`src/rtl/wb_mem_arbiter_pkg.sv`:
```
// Shared definitions for the two-master Wishbone memory arbiter.
//   - default address/data width and stall timeout
//   - width of the stall counter
//   - arbiter FSM state encoding
//   - helper turning a state into the one-hot grant vector
package wb_mem_arbiter_pkg;

    localparam int DEF_AW      = 32;
    localparam int DEF_DW      = 32;
    localparam int DEF_TIMEOUT = 255;

    // The stall counter is 16 bits wide, so TIMEOUT may range over 1..65535.
    localparam int STALL_CNT_W = 16;

    typedef enum logic [1:0] {
        ST_IDLE  = 2'd0,
        ST_OWN0  = 2'd1,
        ST_OWN1  = 2'd2,
        ST_ABORT = 2'd3
    } arb_state_t;

    // Bit 0 is m0 (CPU bridge) and bit 1 is m1 (SD DMA). The result is 00
    // in IDLE and in ABORT.
    function automatic logic [1:0] grant_onehot(input arb_state_t s);
        logic [1:0] g;
        g = 2'b00;
        case (s)
            ST_OWN0: g = 2'b01;
            ST_OWN1: g = 2'b10;
            default: g = 2'b00;
        endcase
        return g;
    endfunction

endpackage

```
`src/rtl/wb_arb_timer.sv`:
```
// Stall counter for the Wishbone memory arbiter.
//   clk      : clock, rising edge
//   rst      : synchronous active-high reset, clears the count
//   clear    : clears the count; takes priority over count_en
//   count_en : the current cycle is a stalled strobe
//   expired  : high combinationally in the stalled cycle whose count equals
//              TIMEOUT-1. That cycle is the TIMEOUT-th consecutive stall.
module wb_arb_timer
    import wb_mem_arbiter_pkg::*;
#(
    parameter int TIMEOUT = DEF_TIMEOUT
) (
    input  logic clk,
    input  logic rst,
    input  logic clear,
    input  logic count_en,
    output logic expired
);

    logic [STALL_CNT_W-1:0] cnt_q;

    always_ff @(posedge clk) begin
        if (rst || clear) begin
            cnt_q <= '0;
        end else if (count_en) begin
            cnt_q <= cnt_q + STALL_CNT_W'(1);
        end
    end

    // The count holds the number of stalled cycles seen before this one.
    // When the count equals TIMEOUT-1, this stall is the last one allowed.
    assign expired = count_en && (cnt_q == STALL_CNT_W'(TIMEOUT - 1));

endmodule

```
`src/rtl/wb_mem_arbiter.sv`:
```
// Two-master Wishbone arbiter in front of a single memory slave.
//   m0 is the CPU bridge and m1 is the SD card DMA master.
//
// Ports
//   wb_clk_i, wb_rst_i          : clock; synchronous active-high reset
//   mN_adr/dat/sel/we/cyc/stb/cti/bte_i : master N request
//   mN_dat_o/ack_o/err_o        : master N response (0 unless N owns the bus)
//   s_adr/dat/sel/we/cyc/stb/cti/bte_o  : shared slave request
//   s_dat_i/ack_i/err_i         : slave response
//   grant_o                     : one-hot owner {m1,m0}; 00 when nobody owns
//   timeout_o                   : one-cycle pulse when a stalled cycle aborts
//   state_o                     : current FSM state, for debug
//
// Handshake: a transfer is offered while cyc and stb are both high. It
// completes in the cycle where the slave raises ack (or err) with the
// strobe still high. The arbiter adds no handshake of its own: the owner's
// request passes combinationally to the slave, and the slave's response
// passes combinationally back to the owner.
//
// A master owns the bus from its grant until it drops cyc. Ownership
// ignores stb and cti, so a burst is never split. Once the owner releases
// the bus, there is always at least one IDLE cycle before the next grant.
// A strobe stalled for TIMEOUT consecutive cycles is ended with err to the
// owner. The FSM then waits in ABORT, with the slave port quiet, until that
// master drops cyc.
module wb_mem_arbiter
    import wb_mem_arbiter_pkg::*;
#(
    parameter int AW      = DEF_AW,
    parameter int DW      = DEF_DW,
    parameter int TIMEOUT = DEF_TIMEOUT
) (
    input  logic          wb_clk_i,
    input  logic          wb_rst_i,
    // master 0: CPU bridge
    input  logic [AW-1:0] m0_adr_i,
    input  logic [DW-1:0] m0_dat_i,
    input  logic [3:0]    m0_sel_i,
    input  logic          m0_we_i,
    input  logic          m0_cyc_i,
    input  logic          m0_stb_i,
    input  logic [2:0]    m0_cti_i,
    input  logic [1:0]    m0_bte_i,
    output logic [DW-1:0] m0_dat_o,
    output logic          m0_ack_o,
    output logic          m0_err_o,
    // master 1: SD card DMA
    input  logic [AW-1:0] m1_adr_i,
    input  logic [DW-1:0] m1_dat_i,
    input  logic [3:0]    m1_sel_i,
    input  logic          m1_we_i,
    input  logic          m1_cyc_i,
    input  logic          m1_stb_i,
    input  logic [2:0]    m1_cti_i,
    input  logic [1:0]    m1_bte_i,
    output logic [DW-1:0] m1_dat_o,
    output logic          m1_ack_o,
    output logic          m1_err_o,
    // shared slave
    output logic [AW-1:0] s_adr_o,
    output logic [DW-1:0] s_dat_o,
    output logic [3:0]    s_sel_o,
    output logic          s_we_o,
    output logic          s_cyc_o,
    output logic          s_stb_o,
    output logic [2:0]    s_cti_o,
    output logic [1:0]    s_bte_o,
    input  logic [DW-1:0] s_dat_i,
    input  logic          s_ack_i,
    input  logic          s_err_i,
    // status
    output logic [1:0]    grant_o,
    output logic          timeout_o,
    output arb_state_t    state_o
);

    arb_state_t state_q, state_d;
    // 1'b1 means m1 was granted most recently. The reset value of 1 lets m0
    // win the first tie.
    logic       last_grant_q, last_grant_d;

    logic own0, own1, owning;
    logic stall_en, stall_clr, expired;

    // ------------------------------------------------------------------
    // State register
    // ------------------------------------------------------------------
    always_ff @(posedge wb_clk_i) begin
        if (wb_rst_i) begin
            state_q      <= ST_IDLE;
            last_grant_q <= 1'b1;
        end else begin
            state_q      <= state_d;
            last_grant_q <= last_grant_d;
        end
    end

    // ------------------------------------------------------------------
    // Next-state logic
    // ------------------------------------------------------------------
    always_comb begin
        state_d      = state_q;
        last_grant_d = last_grant_q;
        case (state_q)
            ST_IDLE: begin
                if (m0_cyc_i && m1_cyc_i) begin
                    // Round-robin: grant the master not served last time.
                    if (last_grant_q) begin
                        state_d      = ST_OWN0;
                        last_grant_d = 1'b0;
                    end else begin
                        state_d      = ST_OWN1;
                        last_grant_d = 1'b1;
                    end
                end else if (m0_cyc_i) begin
                    state_d      = ST_OWN0;
                    last_grant_d = 1'b0;
                end else if (m1_cyc_i) begin
                    state_d      = ST_OWN1;
                    last_grant_d = 1'b1;
                end
            end
            ST_OWN0: begin
                if (!m0_cyc_i) begin
                    state_d = ST_IDLE;
                end else if (expired) begin
                    state_d = ST_ABORT;
                end
            end
            ST_OWN1: begin
                if (!m1_cyc_i) begin
                    state_d = ST_IDLE;
                end else if (expired) begin
                    state_d = ST_ABORT;
                end
            end
            ST_ABORT: begin
                // last_grant_q still names the master whose cycle was aborted.
                if (last_grant_q ? !m1_cyc_i : !m0_cyc_i) begin
                    state_d = ST_IDLE;
                end
            end
            default: begin
                state_d = ST_IDLE;
            end
        endcase
    end

    // Ownership as seen by the outputs. Reset forces the bus quiet in the
    // reset cycle itself, whatever state the register still holds.
    assign own0   = (state_q == ST_OWN0) && !wb_rst_i;
    assign own1   = (state_q == ST_OWN1) && !wb_rst_i;
    assign owning = own0 || own1;

    // ------------------------------------------------------------------
    // Request path: the owner's request goes to the slave combinationally.
    // The slave sees nothing when no master owns the bus.
    // ------------------------------------------------------------------
    always_comb begin
        s_adr_o = '0;
        s_dat_o = '0;
        s_sel_o = '0;
        s_we_o  = 1'b0;
        s_cyc_o = 1'b0;
        s_stb_o = 1'b0;
        s_cti_o = '0;
        s_bte_o = '0;
        if (own0) begin
            s_adr_o = m0_adr_i;
            s_dat_o = m0_dat_i;
            s_sel_o = m0_sel_i;
            s_we_o  = m0_we_i;
            s_cyc_o = m0_cyc_i;
            s_stb_o = m0_cyc_i && m0_stb_i;
            s_cti_o = m0_cti_i;
            s_bte_o = m0_bte_i;
        end else if (own1) begin
            s_adr_o = m1_adr_i;
            s_dat_o = m1_dat_i;
            s_sel_o = m1_sel_i;
            s_we_o  = m1_we_i;
            s_cyc_o = m1_cyc_i;
            s_stb_o = m1_cyc_i && m1_stb_i;
            s_cti_o = m1_cti_i;
            s_bte_o = m1_bte_i;
        end
    end

    // ------------------------------------------------------------------
    // Stall timer: counts strobed cycles that get neither ack nor err.
    // ------------------------------------------------------------------
    assign stall_en  = owning && s_stb_o && !s_ack_i && !s_err_i;
    assign stall_clr = !owning || !s_stb_o || s_ack_i || s_err_i;

    wb_arb_timer #(
        .TIMEOUT (TIMEOUT)
    ) u_timer (
        .clk      (wb_clk_i),
        .rst      (wb_rst_i),
        .clear    (stall_clr),
        .count_en (stall_en),
        .expired  (expired)
    );

    // ------------------------------------------------------------------
    // Response path: only the owner sees the slave. ack and err pass
    // through together when both are raised. expired can only be high in
    // a cycle with neither ack nor err, so the abort err never collides
    // with a real response.
    // ------------------------------------------------------------------
    assign m0_dat_o  = own0 ? s_dat_i : '0;
    assign m0_ack_o  = own0 && s_ack_i;
    assign m0_err_o  = own0 && (s_err_i || expired);

    assign m1_dat_o  = own1 ? s_dat_i : '0;
    assign m1_ack_o  = own1 && s_ack_i;
    assign m1_err_o  = own1 && (s_err_i || expired);

    assign timeout_o = expired;
    assign grant_o   = wb_rst_i ? 2'b00 : grant_onehot(state_q);
    assign state_o   = state_q;

endmodule
```
`config.mk`:
```
export PLATFORM = ihp-sg13g2
export DESIGN_NAME = wb_mem_arbiter
export DESIGN_NICKNAME = d
export VERILOG_FILES = /design/src/rtl/wb_mem_arbiter_pkg.sv /design/src/rtl/wb_arb_timer.sv /design/src/rtl/wb_mem_arbiter.sv
export SDC_FILE = /design/constraint.sdc
export NUM_CORES = 1
export LEC_CHECK = 0
export BUFFER_PORTS_ARGS = -buffer_cell sg13g2_buf_4
export CORE_MARGIN = 22
export CORE_UTILIZATION = 37
export CTS_CLUSTER_DIAMETER = 50
export CTS_CLUSTER_SIZE = 4
export DETAILED_ROUTE_END_ITERATION = 10
export PLACE_DENSITY = 0.95
export SLEW_MARGIN = 0
export SYNTH_ARGS = -nofsm -noshare
export SYNTH_HDL_FRONTEND = slang
export SYNTH_SLANG_ARGS = --single-unit
export TNS_END_PERCENT = 1
```
`constraint.sdc`:
```
create_clock -name wb_clk_i -period 3.3 [get_ports wb_clk_i]
set_clock_uncertainty 0.1 [all_clocks]
set_input_delay 0.165 -clock wb_clk_i [delete_from_list [all_inputs] [get_ports wb_clk_i]]
set_output_delay 0.165 -clock wb_clk_i [all_outputs]
set_load 0.05 [all_outputs]
```
==> metrics, run 1 <==
row cnt 27; H-tree depth 2; warnings from Yosys 1; total count of max-transition violations in the final report 0; peak supply drop 0.978 mV; vias 4186; crit path DAT 1.81 ns; DP Wirelength 25300 um; Total Power 0.000822 W; RSZ-0062 raised after global routing no; drt drc 0; simple-gate share of the synthesized area 0.303; Pwr Density 90.2 nW/um^2; Storage cell area 931 sq um; antenna-violating nets left 0; Post-Route WL 27000 um; initial antenna violation count 0; critical path's most frequent cell buf_1; Die H 148 um; required time of the critical path 3.03 ns; CTS tree built; CTS root buffer buf_4; Max Cap Violations 0; DR top layer Metal5; dpl cells 726; Top Family by Delay on Critical Path buffers and inverters; critical path type flop to output port; WL Metal3 12100 um; Area Overhead vs Synth 128%; area of the multi-input gates 2360 sq um; hold_ws 0.111 ns; xor/xnor share of the synthesized area 0.0473; main combinational cell family by area after synthesis simple AND/OR/NAND/NOR gates; leak pwr 208 nW; Finished Layout Cells 732; Final #Nets 921; setup_tns 0 ns; max-fanout violation count 0; # IOs 337; Tap Count 0; Rel. slew slack 0.846; post-synthesis compound-gate area fraction 0.232; Worst-Margin Slew 0.386 ns; Vias/cell 5.72; mux contribution to synthesized area 0.00910; Worst path max stage delay 0.36 ns; Synth Instances 363; sequential share of the synthesized area 0.233; Cell Chain, Critical Path buf_1, nor3_1, buf_1, buf_1, buf_1, a22oi_1, inv_1, buf_4; DR iter-0 viols 442; Unique masters post-synth 25; post-route setup slack 1.22 ns; final setup fails 0; Max Root-Sink Buffers 2; clock slew at reported path FFs 0.04 ns; fill count 376; netlist area before placement 3990 sq um; cts bufs inserted 5; GRT overflow 0; Bufs and invs on worst path 6; latest clock arrival within the worst-skew pair 0.18 ns; die area 21900 sq um; critical-path maximum fanout 8; CTS Hold Buffers Added 0; gpl congestion 0.782; Setup crit start kind flop; die width 148 um; Setup crit end kind output port; Avg Cell Area, Syn 11.0 sq um; Routed WL per cell 36.9 um; fin crit period 2.08 ns; gr usage total 0.161; wl on Metal2 12300 um; share of cells above drive strength 1 0.469; Metal4 wire length 2400 um; largest net degree at the start of global routing 9; clock sinks 19; status completed; first-pass GRT wire length 35900 um; Setup Buffers After CTS 0; FF+latch count, synth 19; Initial Util 0.377; # resized after CTS 0; Tcrit/Tclk final 0.629; number of global-route vias before repair 3732; ANT cells 0; router iterations before antenna repair 4; slowest stage cell, crit path nor3_1; CORE AREA 10600 sq um; port bufs 336; endpoints failing hold 0; pre-CTS WS 1.45 ns; max frequency 481 MHz; HP Class input port to flop
## state kept, by name, summed over array words and instances (netlist names)
name           cells
u_timer.cnt_q     16
last_grant_q       1
state_o            2
## layout by cell type, fill, tap and decap left out
cell,Yosys,routed
buf_4,2,341
inv_1,83,84
a22oi_1,77,77
and2_1,70,70
buf_1,20,38
dfrbpq_1,19,19
tiehi,1,19
nor2_1,17,17
nand4_1,9,9
a21oi_1,7,7
xor2_1,7,7
xnor2_1,6,6
nand3_1,6,6
nor4_1,5,5
nand2_1,5,5
or4_1,4,4
nor3_1,3,3
nor2b_1,3,3
and4_1,3,3
o21ai_1,3,3
mux2_1,2,2
or3_2,2,2
or2_1,1,1
or3_1,1,1
## final timing paths
check / start / to / slack [ns] / depth (start not counted)
worst max-delay path: state_o[0] / s_adr_o[24] / 1.22 / 8
worst min-delay path: s_err_i / u_timer.cnt_q[0] / 0.11 / 3
worst max register to register: state_o[0] / u_timer.cnt_q[6] / 1.77 / 7
worst min register to register: u_timer.cnt_q[15] / u_timer.cnt_q[15] / 0.23 / 2
## cell usage after synthesis, drive strengths merged
master | n | share of area
nor4 | 5 | 0.014
or3 | 3 | 0.010
nand3 | 6 | 0.014
inv | 83 | 0.11
or2 | 1 | 0.0023
nor3 | 3 | 0.0068
and4 | 3 | 0.011
a22oi | 77 | 0.21
a21oi | 7 | 0.016
nand4 | 9 | 0.025
nor2 | 17 | 0.031
nor2b | 3 | 0.0068
nand2 | 5 | 0.0091
xnor2 | 6 | 0.022
mux2 | 2 | 0.0091
buf | 29 | 0.060
xor2 | 7 | 0.025
or4 | 4 | 0.015
and2 | 70 | 0.16
o21ai | 3 | 0.0068
dfrbpq | 19 | 0.23
tiehi | 1 | 0.0018
## metrics by stage
stage                     utilization  cell area [sq um]
after detailed placement        0.854               9040
after global placement          0.854               9040
final                           0.861               9110
after global routing            0.861               9110
after CTS                       0.861               9110
after floorplan                     -               4120
## routing by layer
| layer | global-route usage | vias up |
|---|---|---|
| Metal3 | 0.243 | 246 |
| Metal1 | - | 1942 |
| Metal2 | 0.397 | 1988 |
| Metal5 | 0.00344 | - |
| Metal4 | 0.0216 | 10 |
## final cells by class
cell class / count / share of cell area
timing repair buffer: 374 / 0.565
clock inverter: 1 / 0.000597
tie: 19 / 0.0151
multi-input combinational: 231 / 0.259
inverter: 83 / 0.0496
sequential: 19 / 0.102
clock buffer: 5 / 0.00796
## where the power goes
group / internal, W / switching [W]
Combinational: 0.000193 / 0.000209
Clock: 0.0000565 / 0.0000486
Sequential: 0.000313 / 0.00000222
## cell families (layout without fill, tap and decap cells)
logic type	Yosys count	in the layout
compound gates	87	87
mux	2	2
flops	19	19
buf+inv	112	463
xor+xnor	13	13
simple gates	129	129
other cells	1	19
## worst min-delay path, cell delays in order
cell and delay (ns):
buf_4 0.08, or4_1 0.08, nor2_1 0.04
Power figures use the tool's default switching activity.
==> inputs of run 2 (changes only) <==
--- a/config.mk
+++ b/config.mk
@@ -7,11 +7,11 @@
 export LEC_CHECK = 0
 export BUFFER_PORTS_ARGS = -buffer_cell sg13g2_buf_4
 export CORE_MARGIN = 22
-export CORE_UTILIZATION = 37
+export CORE_UTILIZATION = 31
 export CTS_CLUSTER_DIAMETER = 50
 export CTS_CLUSTER_SIZE = 4
 export DETAILED_ROUTE_END_ITERATION = 10
-export PLACE_DENSITY = 0.95
+export PLACE_DENSITY = 0.86
 export SLEW_MARGIN = 0
 export SYNTH_ARGS = -nofsm -noshare
 export SYNTH_HDL_FRONTEND = slang
==> constraint.sdc (replaced) <==
create_clock -name wb_clk_i -period 1.7 [get_ports wb_clk_i]
set_clock_uncertainty 0.1 [all_clocks]
set_input_delay 0.085 -clock wb_clk_i [delete_from_list [all_inputs] [get_ports wb_clk_i]]
set_output_delay 0.085 -clock wb_clk_i [all_outputs]
set_load 0.05 [all_outputs]
==> run 2 against run 1 <==
  * First-iteration DRC count decreased by 53%
  * Final cell count increased by 1.1%
  * Count of clock-buffer cells in the layout unchanged
  * Core utilization decreased by 12 points
  * Setup slack got worse by 1.1 ns
  * Design area increased by 1.3%
  * Non-clock buffer count increased by 8
  * Largest power group unchanged
==> metrics, run 2 (same netlist as run 1, synthesis figures left out) <==
critical path type flop to output port; gpl congestion 0.688; antenna-violating nets left 0; Setup Buffers After CTS 0; row cnt 29; final setup fails 0; peak supply drop 3.97 mV; Tap Count 0; Initial Util 0.321; drt drc 0; latest clock arrival within the worst-skew pair 0.19 ns; DR iter-0 viols 209; cts bufs inserted 5; largest net degree at the start of global routing 9; Setup crit end kind output port; Cell Chain, Critical Path inv_1, nor3_2, buf_8, buf_1, buf_1, a22oi_1, inv_1, buf_4; CTS tree built; max frequency 627 MHz; Tcrit/Tclk final 0.937; die width 157 um; R2R depth 5; hold path cells 3; total count of max-transition violations in the final report 0; first-pass GRT wire length 33900 um; # IOs 337; Setup crit start kind flop; CORE AREA 12400 sq um; port bufs 336; initial antenna violation count 0; number of global-route vias before repair 3813; ANT cells 0; Top Family by Delay on Critical Path buffers and inverters; critical-path maximum fanout 8; most frequent cells in the layout buf_4 (341), inv_1 (84), a22oi_1 (77); internal reg-to-reg setup slack 0.36 ns; Die H 157 um; Finished Layout Cells 740; slowest stage cell, crit path dfrbpq_1; clock slew at reported path FFs 0.05 ns; min-delay src s_err_i; status completed; required time of the critical path 1.51 ns; DP Wirelength 23200 um; Final #Nets 929; commonest non-fill, non-tap cell in the layout buf_4; CTS root buffer buf_4; RSZ-0062 raised after global routing no; clock sinks 19; hold_ws 0.0181 ns; Worst path max stage delay 0.24 ns; H-tree depth 2; Vias/cell 5.38; Worst-Margin Slew 0.262 ns; Area Overhead vs Synth 131%; Reg-to-Reg End u_timer.cnt_q[9]; Reg with most FFs u_timer.cnt_q; router iterations before antenna repair 4; Hold Crit Endpoint u_timer.cnt_q[0]; max-fanout violation count 0; GRT overflow 0; leak pwr 304 nW; Pwr Density 174 nW/um^2; Post-Route WL 24800 um; endpoints failing hold 0; Rel. slew slack 0.896; Routed WL per cell 33.5 um; source of the worst register-to-register timing path state_o[1]; fill count 567; Max Cap Violations 0; setup_tns 0 ns; Max Root-Sink Buffers 2; share of cells above drive strength 1 0.481; gr usage total 0.132; max FFs per register 16; die area 24800 sq um; vias 3979; crit path DAT 1.41 ns; Bufs and invs on worst path 6; HP Class input port to flop; fin crit period 1.59 ns; dpl cells 734
[run 2: cell count changes in the layout (fill, tap and decap cells not counted), moves of 2 or more]
cell    before  now
buf_2        0    8
nor3_1       3    1
buf_1       38   36
nor3_2       0    2
buf_8        0    2
[run 2: per-layer routing]
metal	global-route usage	part of all wire	routed length (um)
Metal5	0.00117	0.0023	58
Metal2	0.339	0.51	12700
Metal3	0.199	0.45	11000
Metal4	0.00699	0.040	1000
[run 2: power by group]
group / total [W] / switching (W) / internal (W)
registers: 0.000613 / 0.00000496 / 0.000608
logic: 0.000778 / 0.000397 / 0.000381
clock network: 0.000214 / 0.000104 / 0.000110
[run 2: metrics by stage]
stage	util	worst slack, ns	power, W	area (sq um)
6_report	0.744	0.106	0.00161	9240
5_1_grt	0.744	0.0208	0.00166	9240
4_1_cts	0.742	0.00852	0.00161	9210
3_5_place_dp	0.735	0.229	0.00139	9130
3_3_place_gp	0.735	0.282	0.00138	9130
2_1_floorplan	-	0.185	0.000946	4120
[run 2: repair_timing]
item	4_1_cts	5_1_grt
endpoints found under the setup margin	0	69
hold buffers	0	0
resized for setup	0	8
hold endpoints to repair	0	0
[run 2: area by class of cell]
type                       instances  area (sq um)  share of cell area
timing repair buffer             382          5260               0.569
clock buffer                       5          72.6             0.00786
sequential                        19           933               0.101
clock inverter                     1          5.44            0.000589
inverter                          83           452              0.0489
tie                               19           138              0.0149
multi-input combinational        231          2380               0.257
[run 2: how the worst max path moves through the flow]
stage | from | to | slack [ns] | cells past startpoint
after floorplan | state_o[0] | m0_dat_o[22] | 0.19 | 6
after detailed placement | state_o[1] | s_adr_o[16] | 0.23 | 8
after CTS | state_o[1] | s_adr_o[16] | 0.009 | 8
final | state_o[0] | s_adr_o[24] | 0.11 | 8
after global routing | state_o[0] | s_adr_o[23] | 0.02 | 8
after global placement | state_o[1] | s_dat_o[13] | 0.28 | 8
[run 2: worst register-to-register path, stage delays in order (launching register included)]
cell,delay (ns)
dfrbpq_2,0.22
nor2b_1,0.18
a22oi_1,0.18
or4_1,0.30
buf_2,0.16
nor2_1,0.07
==> inputs of run 3 (changes only) <==
--- a/config.mk
+++ b/config.mk
@@ -8,10 +8,10 @@
 export BUFFER_PORTS_ARGS = -buffer_cell sg13g2_buf_4
 export CORE_MARGIN = 22
 export CORE_UTILIZATION = 31
-export CTS_CLUSTER_DIAMETER = 50
 export CTS_CLUSTER_SIZE = 4
 export DETAILED_ROUTE_END_ITERATION = 10
 export PLACE_DENSITY = 0.86
+export SETUP_SLACK_MARGIN = 0.2
 export SLEW_MARGIN = 0
 export SYNTH_ARGS = -nofsm -noshare
 export SYNTH_HDL_FRONTEND = slang
==> run 3 against run 2 <==
  * Worst hold slack gained 0.020 ns
  * Sequential share of layout area shrank 0.13 points
  * Critical path type unchanged
  * Die area unchanged
  * Sequential cell count unchanged
  * Largest cell class unchanged
==> metrics, run 3 (same netlist as run 1, synthesis figures left out) <==
endpoints failing hold 0; setup_tns 0 ns; gr usage total 0.132; design area 9420 sq um; Area Overhead vs Synth 136%; Pwr Density 172 nW/um^2; area of the multi-input gates 2400 sq um; Worst path max stage delay 0.22 ns; Setup crit end kind output port; Worst-Margin Slew 0.269 ns; die width 157 um; Routed WL per cell 33.6 um; clock sinks 19; CTS root buffer buf_4; crit path DAT 1.26 ns; HP Class input port to flop; clock slew at reported path FFs 0.05 ns; final core utilization 0.759; fill count 546; CTS tree built; Storage cell area 940 sq um; Cell Chain, Critical Path inv_1, nor3_2, buf_8, buf_2, buf_2, a22oi_1, inv_1, buf_4; total count of max-transition violations in the final report 0; most frequent cells in the layout buf_4 (350), inv_1 (84), a22oi_1 (77); row cnt 29; Setup crit start kind flop; pre-CTS WS 0.229 ns; Bufs and invs on worst path 6; Rel. slew slack 0.893; cts bufs inserted 5; critical path type flop to output port; max-fanout violation count 0; first-pass GRT wire length 34000 um; Reg with most FFs u_timer.cnt_q; Max Cap Violations 0; fin crit period 1.45 ns; antenna-violating nets left 0; router iterations before antenna repair 4; latest clock arrival within the worst-skew pair 0.19 ns; Max Root-Sink Buffers 2; H-tree depth 2; # IOs 337; ANT cells 0; Vias/cell 5.48; peak supply drop 3.63 mV; GRT overflow 0; Tap Count 0; Die H 157 um; leak pwr 299 nW; initial antenna violation count 0; die area 24800 sq um; required time of the critical path 1.51 ns; slowest stage cell, crit path dfrbpq_2; critical-path maximum fanout 8; final setup fails 0; drt drc 0; Final #Nets 938; DP Wirelength 23200 um; Post-Route WL 25200 um; max frequency 692 MHz; largest net degree at the start of global routing 9; commonest non-fill, non-tap cell in the layout buf_4; CORE AREA 12400 sq um; DR iter-0 viols 219; Top Family by Delay on Critical Path buffers and inverters; status completed; post-route setup slack 0.255 ns; gpl congestion 0.688; placed cell areas 9130 sq um; max FFs per register 16; vias 4101; share of cells above drive strength 1 0.509; number of global-route vias before repair 3819; RSZ-0062 raised after global routing yes; Tcrit/Tclk final 0.850; Initial Util 0.321; port bufs 336
## run 3: changes by cell type in the layout (fill, tap and decap cells not counted), sizes merged
cell | before | now
buf | 387 | 396
## run 3: final cells by class
class / count / share of cell area
clock buffers: 5 / 0.00770
inverters: 83 / 0.0479
multi-input cells: 231 / 0.255
repair buffers: 391 / 0.575
tie cells: 19 / 0.0146
flip-flops and latches: 19 / 0.0997
clock inverters: 1 / 0.000578
## run 3: final timing paths
path / from / end / slack [ns] / depth (start not counted)
setup / recovery: state_o[0] / s_adr_o[23] / 0.25 / 8
hold / removal: s_err_i / u_timer.cnt_q[0] / 0.04 / 3
setup reg to reg: u_timer.cnt_q[0] / u_timer.cnt_q[15] / 0.41 / 4
hold reg to reg: u_timer.cnt_q[15] / u_timer.cnt_q[15] / 0.24 / 2
## run 3: stage by stage
step	hold slack, ns	total power [W]	instances
6_report	0.0385	0.00162	749
5_1_grt	0.0393	0.00168	749
4_1_cts	0.0109	0.00161	740
3_5_place_dp	0.207	0.00139	734
3_3_place_gp	0.206	0.00138	734
2_1_floorplan	0.111	0.000946	381
## run 3: metal layers
metal | global-route usage | routed length [um] | vias to the layer above | share of wire
Metal2 | 0.339 | 12800 | 1928 | 0.51
Metal3 | 0.199 | 11100 | 186 | 0.44
Metal4 | 0.00699 | 1120 | 8 | 0.045
Metal5 | 0.00117 | 144 | - | 0.0057
Metal1 | - | - | 1979 | -
## run 3: repair_timing
item / 4_1_cts / 5_1_grt
setup buffers: 0 / 9
pin swaps: 1 / 6
endpoints found under the setup margin: 109 / 101
hold buffers: 0 / 0
gates resized for setup: 16 / 28
## run 3: worst min-delay path: stages
cell    delay, ns
buf_4        0.07
or4_1        0.09
nor2_1       0.05
## run 3: power breakdown
group / switching [W] / internal (W)
logic: 0.000400 / 0.000392
clock network: 0.000105 / 0.000110
registers: 0.00000513 / 0.000609
